## config.mk

```make
export PLATFORM = ihp-sg13g2
export DESIGN_NAME = sii_ncu_link_arb
export DESIGN_NICKNAME = d
export VERILOG_FILES = /design/src/rtl/sii_ncu_link_arb.sv
export SDC_FILE = /design/constraint.sdc
export NUM_CORES = 1
export LEC_CHECK = 0
export BUFFER_PORTS_ARGS = -buffer_cell sg13g2_buf_1
export CAP_MARGIN = 0
export CELL_PAD_IN_SITES_DETAIL_PLACEMENT = 1
export CELL_PAD_IN_SITES_GLOBAL_PLACEMENT = 1
export CORE_UTILIZATION = 43
export DETAILED_ROUTE_END_ITERATION = 16
export PLACE_DENSITY = 0.86
export SETUP_SLACK_MARGIN = 0.3
export SKIP_CTS_REPAIR_TIMING = 1
export SLEW_MARGIN = 10
export SYNTH_ARGS = -nofsm -noshare
export SYNTH_HDL_FRONTEND = slang
export SYNTH_SLANG_ARGS = --single-unit
```

## constraint.sdc

```tcl
create_clock -name iol2clk -period 1.7 [get_ports iol2clk]
set_input_delay 0.34 -clock iol2clk [delete_from_list [all_inputs] [get_ports iol2clk]]
set_output_delay 0.34 -clock iol2clk [all_outputs]
set_load 0.1 [all_outputs]
```

## src/rtl/sii_ncu_link_arb.sv

```systemverilog
// Inbound SII->NCU link scheduler: round-robin between rdq and intq, request/grant handshake,
// then streams the held packet as 32-bit beats with per-halfword even parity.
module sii_ncu_link_arb #(
  parameter int unsigned BEATS       = 4,
  parameter int unsigned GNT_TIMEOUT = 1024
) (
  input  logic                iol2clk,
  input  logic                rst,
  input  logic                rdq_vld,
  input  logic [32*BEATS-1:0] rdq_pkt,
  output logic                rdq_ack,
  input  logic                intq_vld,
  input  logic [32*BEATS-1:0] intq_pkt,
  output logic                intq_ack,
  output logic                sii_ncu_req,
  input  logic                ncu_sii_gnt,
  output logic [31:0]         sii_ncu_data,
  output logic [1:0]          sii_ncu_dparity,
  input  logic                par_inj,
  output logic                gnt_timeout,
  output logic                gnt_unexp
);

  localparam int unsigned PKT_W  = 32 * BEATS;
  localparam int unsigned BEAT_W = (BEATS > 1) ? $clog2(BEATS) : 1;
  localparam int unsigned TMO_W  = 16;
  localparam logic [BEAT_W-1:0] LAST_BEAT = BEAT_W'(BEATS - 1);
  localparam logic [TMO_W-1:0]  TMO_LAST  = TMO_W'(GNT_TIMEOUT - 1);

  typedef enum logic [1:0] {
    ST_IDLE = 2'd0,
    ST_REQ  = 2'd1,
    ST_XFER = 2'd2
  } state_e;

  state_e            state_q, state_d;
  logic              rr_ptr_q, rr_ptr_d;
  logic              win_id_q, win_id_d;
  logic [PKT_W-1:0]  held_q, held_d;
  logic [BEAT_W-1:0] beat_q, beat_d;
  logic [TMO_W-1:0]  tmo_cnt_q, tmo_cnt_d;
  logic              req_q, req_d;
  logic [31:0]       data_q, data_d;
  logic [1:0]        par_q, par_d;
  logic              rdq_ack_q, rdq_ack_d;
  logic              intq_ack_q, intq_ack_d;
  logic              tmo_q, tmo_d;
  logic              unexp_q, unexp_d;

  logic              drive;
  logic [BEAT_W-1:0] drive_idx;
  logic              pick;

  // Beat 0 is the most significant word of the packet.
  function automatic logic [31:0] beat_of(input logic [PKT_W-1:0] pkt,
                                          input logic [BEAT_W-1:0] idx);
    logic [PKT_W-1:0] sh;
    sh = pkt >> (32 * (BEATS - 1 - 32'(idx)));
    return sh[31:0];
  endfunction

  function automatic logic [1:0] par_of(input logic [31:0] b, input logic inj);
    return {^b[31:16], (^b[15:0]) ^ inj};
  endfunction

  always_ff @(posedge iol2clk) begin
    if (rst) begin
      state_q    <= ST_IDLE;
      rr_ptr_q   <= 1'b0;
      win_id_q   <= 1'b0;
      held_q     <= '0;
      beat_q     <= '0;
      tmo_cnt_q  <= '0;
      req_q      <= 1'b0;
      data_q     <= '0;
      par_q      <= '0;
      rdq_ack_q  <= 1'b0;
      intq_ack_q <= 1'b0;
      tmo_q      <= 1'b0;
      unexp_q    <= 1'b0;
    end else begin
      state_q    <= state_d;
      rr_ptr_q   <= rr_ptr_d;
      win_id_q   <= win_id_d;
      held_q     <= held_d;
      beat_q     <= beat_d;
      tmo_cnt_q  <= tmo_cnt_d;
      req_q      <= req_d;
      data_q     <= data_d;
      par_q      <= par_d;
      rdq_ack_q  <= rdq_ack_d;
      intq_ack_q <= intq_ack_d;
      tmo_q      <= tmo_d;
      unexp_q    <= unexp_d;
    end
  end

  always_comb begin
    state_d    = state_q;
    rr_ptr_d   = rr_ptr_q;
    win_id_d   = win_id_q;
    held_d     = held_q;
    beat_d     = beat_q;
    tmo_cnt_d  = tmo_cnt_q;
    req_d      = 1'b0;
    data_d     = '0;
    par_d      = '0;
    rdq_ack_d  = 1'b0;
    intq_ack_d = 1'b0;
    tmo_d      = 1'b0;
    unexp_d    = ncu_sii_gnt && (state_q != ST_REQ);
    drive      = 1'b0;
    drive_idx  = '0;
    pick       = 1'b0;

    case (state_q)
      ST_IDLE: begin
        tmo_cnt_d = '0;
        if (rdq_vld || intq_vld) begin
          pick     = (rdq_vld && intq_vld) ? rr_ptr_q : intq_vld;
          win_id_d = pick;
          held_d   = pick ? intq_pkt : rdq_pkt;
          req_d    = 1'b1;
          state_d  = ST_REQ;
        end
      end
      ST_REQ: begin
        if (ncu_sii_gnt) begin
          state_d   = ST_XFER;
          tmo_cnt_d = '0;
          drive     = 1'b1;
          drive_idx = '0;
        end else begin
          req_d = 1'b1;
          // Timeout only reports; the request stays up until granted.
          if (tmo_cnt_q == TMO_LAST) begin
            tmo_d     = 1'b1;
            tmo_cnt_d = '0;
          end else begin
            tmo_cnt_d = tmo_cnt_q + TMO_W'(1);
          end
        end
      end
      ST_XFER: begin
        if (beat_q == LAST_BEAT) begin
          state_d = ST_IDLE;
        end else begin
          drive     = 1'b1;
          drive_idx = beat_q + BEAT_W'(1);
        end
      end
      default: state_d = ST_IDLE;
    endcase

    // Load the next beat; the ack rides along with the last one.
    if (drive) begin
      beat_d = drive_idx;
      data_d = beat_of(held_q, drive_idx);
      par_d  = par_of(data_d, par_inj);
      if (drive_idx == LAST_BEAT) begin
        rdq_ack_d  = ~win_id_q;
        intq_ack_d = win_id_q;
        rr_ptr_d   = ~win_id_q;
      end
    end
  end

  assign sii_ncu_req     = req_q;
  assign sii_ncu_data    = data_q;
  assign sii_ncu_dparity = par_q;
  assign rdq_ack         = rdq_ack_q;
  assign intq_ack        = intq_ack_q;
  assign gnt_timeout     = tmo_q;
  assign gnt_unexp       = unexp_q;

endmodule

```

## ihp-sg13g2_excerpts/config.mk

```make
# Some lines of ihp-sg13g2/config.mk
# A value set with ?= is a default, which the design's own settings replace.
export DONT_USE_CELLS += \
sg13g2_lgcp_1 \
sg13g2_sighold \
sg13g2_slgcp_1 \
sg13g2_dfrbp_2
export IO_PLACER_V ?= Metal2
export IO_PLACER_H ?= Metal3
export CORE_MARGIN ?= 17.5
export PLACE_DENSITY ?= 0.65
export MIN_ROUTING_LAYER    ?= Metal2
export MAX_ROUTING_LAYER    ?= Metal5
```

## ihp-sg13g2_excerpts/tech.lef

```lef
# Some lines of ihp-sg13g2/lef/sg13g2_tech.lef
LAYER Metal2
  TYPE ROUTING ;
  DIRECTION VERTICAL ;
  PITCH 0.48 ;
  WIDTH 0.20 ;
END Metal2
LAYER Metal3
  TYPE ROUTING ;
  DIRECTION HORIZONTAL ;
  PITCH 0.42 ;
  WIDTH 0.20 ;
END Metal3
LAYER Metal4
  TYPE ROUTING ;
  DIRECTION VERTICAL ;
  PITCH 0.48 ;
  WIDTH 0.20 ;
END Metal4
LAYER Metal5
  TYPE ROUTING ;
  DIRECTION HORIZONTAL ;
  PITCH 0.42 ;
  WIDTH 0.20 ;
END Metal5
# Some lines of ihp-sg13g2/lef/sg13g2_stdcell.lef
SITE CoreSite
  CLASS CORE ;
  SIZE 0.48 BY 3.78 ;
END CoreSite
```

## ihp-sg13g2_excerpts/setRC.tcl

```tcl
# Some lines of ihp-sg13g2/setRC.tcl
# kohm/um and pF/um, for estimates until the routed wires are extracted.
set_layer_rc -layer Metal2 -resistance 2.53519E-03 -capacitance 1.69121E-04
set_layer_rc -layer Metal3 -resistance 1.54329E-03 -capacitance 1.82832E-04
set_layer_rc -layer Metal4 -resistance 6.31424E-04 -capacitance 1.66454E-04
set_layer_rc -layer Metal5 -resistance 6.84051E-04 -capacitance 8.57431E-05
set_wire_rc -signal -resistance 2.07259E-03 -capacitance 1.73072E-04
set_wire_rc -clock -resistance 2.48603E-03 -capacitance 1.44812E-04
```

## ihp-sg13g2_excerpts/cells.lib

```liberty
/* Parts of the Liberty data used for synthesis and timing (excerpt, values as in the source). It
   holds, for a selection of cell families, the type with the most total area after synthesis. Some
   cells of the worst setup path after synthesis are included. Some of that path's arcs have their
   delay table, with only the index points near the path's slews and loads. Of an arc's conditions,
   only those that set its delay on the path are kept. Further tables are examples, with their first
   few index points only. Everything else is left out. */
/* ihp-sg13g2/lib/sg13g2_stdcell_typ_1p20V_25C.lib */
library (sg13g2_stdcell_typ_1p20V_25C) {
  delay_model : table_lookup;
  capacitive_load_unit (1,pf);
  leakage_power_unit : "1pW";
  time_unit : "1ns";
  voltage_unit : "1V";
  nom_temperature : 25;
  nom_voltage : 1.2;
  operating_conditions (sg13g2_stdcell_typ_1p20V_25C) {
    process : 1;
    temperature : 25;
    voltage : 1.2;
  }
  power_lut_template (POWER_7x7ds1) {
    variable_1 : input_transition_time;
    variable_2 : total_output_net_capacitance;
  }
  lu_table_template (TIMING_DELAY_7x7ds1) {
    variable_1 : input_net_transition;
    variable_2 : total_output_net_capacitance;
  }
  power_lut_template (passive_POWER_7x1ds1) {
    variable_1 : input_transition_time;
  }
  cell (sg13g2_buf_1) {
    area : 7.2576;
    cell_leakage_power : 110.317;
    pin (X) {
      direction : "output";
      function : "A";
    }
    pin (A) {
      direction : "input";
      capacitance : 0.00226339;
      rise_capacitance : 0.00229273;
      fall_capacitance : 0.00223405;
    }
  }
  cell (sg13g2_buf_8) {
    area : 23.5872;
    pin (X) {
      direction : "output";
      function : "A";
      timing () {
        related_pin : "A";
        timing_sense : positive_unate;
        timing_type : combinational;
        cell_rise (TIMING_DELAY_7x7ds1) {
          index_1 ("0.0186, 0.0966, 0.174");
          index_2 ("0.001, 0.1872");
          values ( \
            "0.0558704, 0.128711", \
            "0.0936785, 0.167695", \
            "0.118276, 0.194256" \
          );
        }
      }
    }
    pin (A) {
      direction : "input";
      capacitance : 0.00856578;
      rise_capacitance : 0.00870885;
      fall_capacitance : 0.00842272;
    }
  }
  cell (sg13g2_dfrbpq_1) {
    area : 48.9888;
    cell_leakage_power : 510.516;
    pin (Q) {
      direction : "output";
      function : "IQ";
      timing () {
        related_pin : "CLK";
        timing_sense : non_unate;
        timing_type : rising_edge;
        cell_fall (TIMING_DELAY_7x7ds1) {
          index_1 ("0.0186, 0.0966, 0.174");
          index_2 ("0.001, 0.0234, 0.039");
          values ( \
            "0.154285, 0.209118, 0.243731", \
            "0.191894, 0.246853, 0.281603", \
            "0.217177, 0.272107, 0.306819" \
          );
        }
      }
    }
    pin (CLK) {
      direction : "input";
      capacitance : 0.00276968;
      rise_capacitance : 0.00296935;
      fall_capacitance : 0.00253673;
      internal_power () {
        rise_power (passive_POWER_7x1ds1) {
          index_1 ("0.0186, 0.0966, 0.174");
          values ( \
            "0.0110468, 0.0106605, 0.0106869" \
          );
        }
      }
    }
    pin (D) {
      direction : "input";
      capacitance : 0.00141962;
      rise_capacitance : 0.00140953;
      fall_capacitance : 0.00142972;
    }
    pin (RESET_B) {
      direction : "input";
      capacitance : 0.00508666;
      rise_capacitance : 0.00509659;
      fall_capacitance : 0.00507838;
    }
    ff (IQ,IQN) {
      clear : "RESET_B'";
      clocked_on : "CLK";
      next_state : "D";
    }
  }
  cell (sg13g2_mux2_1) {
    area : 18.144;
    cell_leakage_power : 246.339;
    pin (X) {
      direction : "output";
      function : "(!S*A0)+(S*A1)";
      timing () {
        related_pin : "S";
        timing_sense : negative_unate;
        timing_type : combinational;
        when : "(A0 * !A1)";
        cell_fall (TIMING_DELAY_7x7ds1) {
          index_1 ("0.0186, 0.0966, 0.174");
          index_2 ("0.001, 0.0234");
          values ( \
            "0.138607, 0.204684", \
            "0.171992, 0.237997", \
            "0.193266, 0.259153" \
          );
        }
      }
      internal_power () {
        related_pin : "S";
        rise_power (POWER_7x7ds1) {
          index_1 ("0.0186, 0.0966, 0.174");
          index_2 ("0.001, 0.0234, 0.039");
          values ( \
            "0.00907677, 0.00945737, 0.00948487", \
            "0.00898543, 0.00934673, 0.00940513", \
            "0.00895423, 0.00924473, 0.00930633" \
          );
        }
      }
    }
    pin (A0) {
      direction : "input";
      capacitance : 0.00278055;
      rise_capacitance : 0.00282301;
      fall_capacitance : 0.00273808;
    }
    pin (A1) {
      direction : "input";
      capacitance : 0.00288461;
      rise_capacitance : 0.0029269;
      fall_capacitance : 0.00284232;
    }
    pin (S) {
      direction : "input";
      capacitance : 0.00505031;
      rise_capacitance : 0.00509659;
      fall_capacitance : 0.00500403;
    }
  }
  cell (sg13g2_nand2b_1) {
    area : 9.072;
    pin (Y) {
      direction : "output";
      function : "!(!A_N*B)";
      timing () {
        related_pin : "A_N";
        timing_sense : positive_unate;
        timing_type : combinational;
        cell_fall (TIMING_DELAY_7x7ds1) {
          index_1 ("0.0186, 0.0966, 0.174");
          index_2 ("0.001, 0.0234");
          values ( \
            "0.0626503, 0.158686", \
            "0.0948581, 0.191487", \
            "0.11484, 0.211766" \
          );
        }
      }
    }
    pin (A_N) {
      direction : "input";
      capacitance : 0.00224218;
      rise_capacitance : 0.0022721;
      fall_capacitance : 0.00221226;
    }
    pin (B) {
      direction : "input";
      capacitance : 0.00302537;
      rise_capacitance : 0.00314371;
      fall_capacitance : 0.00290704;
    }
  }
  cell (sg13g2_nor2_1) {
    area : 7.2576;
    cell_leakage_power : 82.9235;
    pin (Y) {
      direction : "output";
      function : "!(A+B)";
    }
    pin (A) {
      direction : "input";
      capacitance : 0.00304068;
      rise_capacitance : 0.00301218;
      fall_capacitance : 0.00306918;
    }
    pin (B) {
      direction : "input";
      capacitance : 0.00291906;
      rise_capacitance : 0.00299277;
      fall_capacitance : 0.00284534;
    }
  }
  cell (sg13g2_o21ai_1) {
    area : 9.072;
    cell_leakage_power : 126.64;
    pin (Y) {
      direction : "output";
      function : "!((A1+A2)*B1)";
      timing () {
        related_pin : "A2";
        timing_sense : negative_unate;
        timing_type : combinational;
        cell_rise (TIMING_DELAY_7x7ds1) {
          index_1 ("0.0186, 0.0966");
          index_2 ("0.001, 0.0234");
          values ( \
            "0.0584838, 0.216364", \
            "0.0878974, 0.251992" \
          );
        }
      }
    }
    pin (A1) {
      direction : "input";
      capacitance : 0.00337155;
      rise_capacitance : 0.00346418;
      fall_capacitance : 0.00327892;
    }
    pin (A2) {
      direction : "input";
      capacitance : 0.0033406;
      rise_capacitance : 0.00352754;
      fall_capacitance : 0.00315366;
    }
    pin (B1) {
      direction : "input";
      capacitance : 0.00320963;
      rise_capacitance : 0.00329962;
      fall_capacitance : 0.00311964;
    }
  }
  cell (sg13g2_xnor2_1) {
    area : 14.5152;
    pin (Y) {
      direction : "output";
      function : "!(A^B)";
      timing () {
        related_pin : "B";
        timing_sense : positive_unate;
        timing_type : combinational;
        when : "A";
        cell_rise (TIMING_DELAY_7x7ds1) {
          index_1 ("0.0186, 0.0966");
          index_2 ("0.001, 0.0234");
          values ( \
            "0.0680719, 0.134896", \
            "0.100331, 0.168662" \
          );
        }
      }
    }
    pin (A) {
      direction : "input";
      capacitance : 0.00562179;
      rise_capacitance : 0.00565498;
      fall_capacitance : 0.0055886;
    }
    pin (B) {
      direction : "input";
      capacitance : 0.00508831;
      rise_capacitance : 0.00510961;
      fall_capacitance : 0.00506701;
    }
  }
}
```

Use of the excerpt's cells after synthesis
cells by type
  cell              count  area of all instances (µm²)
  dfrbpq_1          189    9258.9
  mux2_1            160    2903.0
  nor2_1            299    2170.0
  buf_1             71     515.3
  o21ai_1           46     417.3
  xnor2_1           26     377.4
  buf_8             5      117.9
  nand2b_1          10     90.7
  other types (26)  385    3659.3
  total             1191   19509.9

Slew, load and delay along the worst setup path after synthesis
OpenSTA, ideal clock, no wires.

start of the path
  kind = reg2reg
  launch clock arrival = 0.0000 ns

arcs
  cell      arc       edges         slew at the input (ns)  load capacitance (pF)  cell delay (ns)  output arrival (ns)
  dfrbpq_1  CLK -> Q  rise -> fall  0.0000                  0.0036                 0.1515           0.1515
  buf_4     A -> X    fall -> fall  0.0218                  0.0183                 0.0760           0.2275
  nand2b_1  A_N -> Y  fall -> fall  0.0291                  0.0036                 0.0779           0.3054
  buf_4     A -> X    fall -> fall  0.0391                  0.0258                 0.0896           0.3950
  nor2_1    A -> Y    fall -> rise  0.0351                  0.0138                 0.1227           0.5177
  buf_8     A -> X    rise -> rise  0.1326                  0.0467                 0.1235           0.6412
  mux2_1    S -> X    rise -> fall  0.0411                  0.0088                 0.1714           0.8125
  xor2_1    A -> X    fall -> fall  0.0517                  0.0032                 0.1059           0.9184
  o21ai_1   A2 -> Y   fall -> rise  0.0458                  0.0051                 0.0981           1.0166
  xnor2_1   B -> Y    rise -> rise  0.0901                  0.0056                 0.1118           1.1284
  xnor2_1   A -> Y    rise -> rise  0.0867                  0.0051                 0.1126           1.2410
  mux2_1    S -> X    rise -> fall  0.0812                  0.0014                 0.1667           1.4076

at the end point
  arrival = 1.4076 ns
  data required time = 1.5783 ns
  slack = 0.1706 ns

==> results.toml <==
[outcome]
status = "finished, violations left"
violations = "fanout limit"

[grt]
grt-busiest-layer = "Metal2"
grt_pass1_vias = 10700
grt_use_metal3_pct = 17.5
antenna_found_initial = 0
grt_max_degree = 17
use_metal4_pct = 0.501
grtUsagemetal2_pct = 29.3
overflow = 0
grt_pass1_wl_mm = 80.8
grt_use_total_pct = 11.5

[synthesis]
synth_area_leader_cell = "dfrbpq_1"
synth-compound-area-share_pct = 5.34
synth_common_cells = "299 x nor2_1, 189 x dfrbpq_1, 160 x mux2_1, 138 x nor3_1, 71 x buf_1"
netlist.area_leader.share_pct = 47.5
synth.area.mux_share_pct = 14.9
yosys_warnings = 1
syn_inst = 1191
synth.avg_cell_area_um2 = 16.4
yosysMostFrequentCell = "nor2_1"
synth_cell_type_count = 34
synth_area_mm2 = 0.0195
ys_ff_latch = 189
synth-main-ff-cell = "dfrbpq_1"
synth.area.top_cells = "dfrbpq_1 47%, mux2_1 15%, nor2_1 11%, nor3_1 6.4%, buf_1 2.6%"
yosysSeqAreaShare_pct = 47.5
synth_xor_area_share_pct = 2.68
yosys.area_share.simple_pct = 24.6
synth_comb_area_leader = "simple AND/OR/NAND/NOR gates"

[detailed_routing]
dr.first_iter.drc_count = 547
drtPass1Iterations = 5
viasPerCell = 5.68
ant_nets = 0
avgRoutedWirePerCell_um = 30.7
drc_errors = 0
routed_wl_mm = 55.8
dr_total_vias = 10300

[cts]
clk_pin_slew_ps = 30
cts_num_sinks = 189
cts_tree = "built"
htreeDepth = 5
cts_max_path_buffers = 3
clock-root-buffer = "buf_8"
clock_latency_ps = 370
numCtsBuffers = 49

[sta]
slew_headroom_pct = 80.9
setup-violations-final = 0
drv_fanout = 1
worst_slew_pin_slew_ps = 479
fin_crit_sh_pct = 97.0
timing.final.crit_period_ps = 1650
rsz0062_at_grt = "yes"
finalHoldViolations = 0
fmax_ghz = 0.606
skew_ps = 3.95
finalSetupTns_ps = 0
maxSlewViolCount = 0

[pwr]
peakVddDrop_v = 0.0118
p_leak_nw = 1120
power_density_mw_per_mm2 = 510

[placed_design]
hpwl_mm = 44.8
port_buffers = 300
dpl_cell_area_mm2 = 0.0235
place_congestion = 0.584

[floorplan]
die_h_um = 248
coreArea_mm2 = 0.0442
die-area_mm2 = 0.0615
well_tap_count = 0
num_io_pins = 301
rows = 55
die_w_um = 248
start_util_pct = 44.1

[job]
maxCapViolCount = 0

[setup_path]
arrival_ps = 1910
crit_path_end_kind = "flip-flop"
cp-startpoint = "beat_q[1]"
path_class = "flip-flop to flip-flop"
crit_fanout = 6
start_kind = "flip-flop"
required_ps = 1960
rr_startpoint = "beat_q[1]"

[final_layout]
drive_above_1_share_pct = 7.60
final_nets = 2076
antenna_cells = 0
final_area_mm2 = 0.0255
syn_to_final_growth_pct = 30.6

[hold_path]
hold_class = "input port to flip-flop"
hp-start = "ncu_sii_gnt"
==> routing by layer <==
metal	routed length, um	vias up
Metal1	-	5256
Metal2	29600	4752
Metal3	23800	298
Metal4	2330	6
Metal5	36	-
==> registers in the layout (all words and copies together) (netlist names) <==
name,count
gnt_timeout,1
gnt_unexp,1
rdq_ack,1
state_q,2
held_q,128
sii_ncu_data,32
intq_ack,1
win_id_q,1
sii_ncu_req,1
sii_ncu_dparity,2
beat_q,2
tmo_cnt_q,16
rr_ptr_q,1
==> where the power goes <==
part	internal, mW	switching (mW)	total [mW]
registers	6.54	0.217	6.75
logic	0.860	1.16	2.02
clock network	2.80	1.41	4.21
==> path summary, 6_finish.rpt <==
| kind | endpoint | slack, ps | cells after the start |
|---|---|---|---|
| worst max register to register | sii_ncu_dparity[1] | 50 | 10 |
| worst min-delay path | gnt_unexp | 250 | 3 |
| worst min register to register | rdq_ack | 310 | 1 |
| worst max-delay path | sii_ncu_dparity[1] | 50 | 10 |
==> critical path: stages, from the launching register on <==
cell and delay (ps):
dfrbpq_2 240, buf_1 100, nor2b_2 40, and2_1 140
buf_2 120, a221oi_1 250, xor2_1 190, xnor2_1 120
xnor2_1 120, and2_1 110, mux2_1 80
==> metrics by stage <==
step	power, mW	util, %	hold WS [ps]	std cells	worst slack (ps)
after detailed placement	8.71	53.2	295	1736	-51.7
final	13.0	57.6	254	1815	51.0
after global routing	13.4	57.6	230	1815	-19.1
after floorplan	8.00	-	264	1379	236
after CTS	12.9	56.6	232	1788	-70.6
after global placement	8.62	53.2	284	1736	62.1
==> cell families after synthesis <==
family | count (synthesis)
DFF | 189
xor gates and xnor gates | 36
AOI/OAI and AO/OA | 108
muxes | 160
and+or+nand+nor | 586
buffers and inverters | 111
other | 1
==> cell type report <==
cell class,instances,area [um^2]
inverter,14,78.0
multi-input combinational,890,9310
clock buffer,49,1500
clock inverter,3,16.3
timing repair buffer,481,3930
tie,189,1370
fill,3076,18700
sequential,189,9270
==> layout by cell type (no fill, tap or decap), drive strengths merged, types with 14 or more instances in the layout <==
master,instances
nor2b,14
tiehi,189
nor2,299
nor3,140
and2,20
xnor2,26
mux2,160
a21oi,46
inv,17
dfrbpq,189
buf,530
nand2,36
nand3,44
o21ai,46
Note: power is estimated with default switching activity, not from simulation.
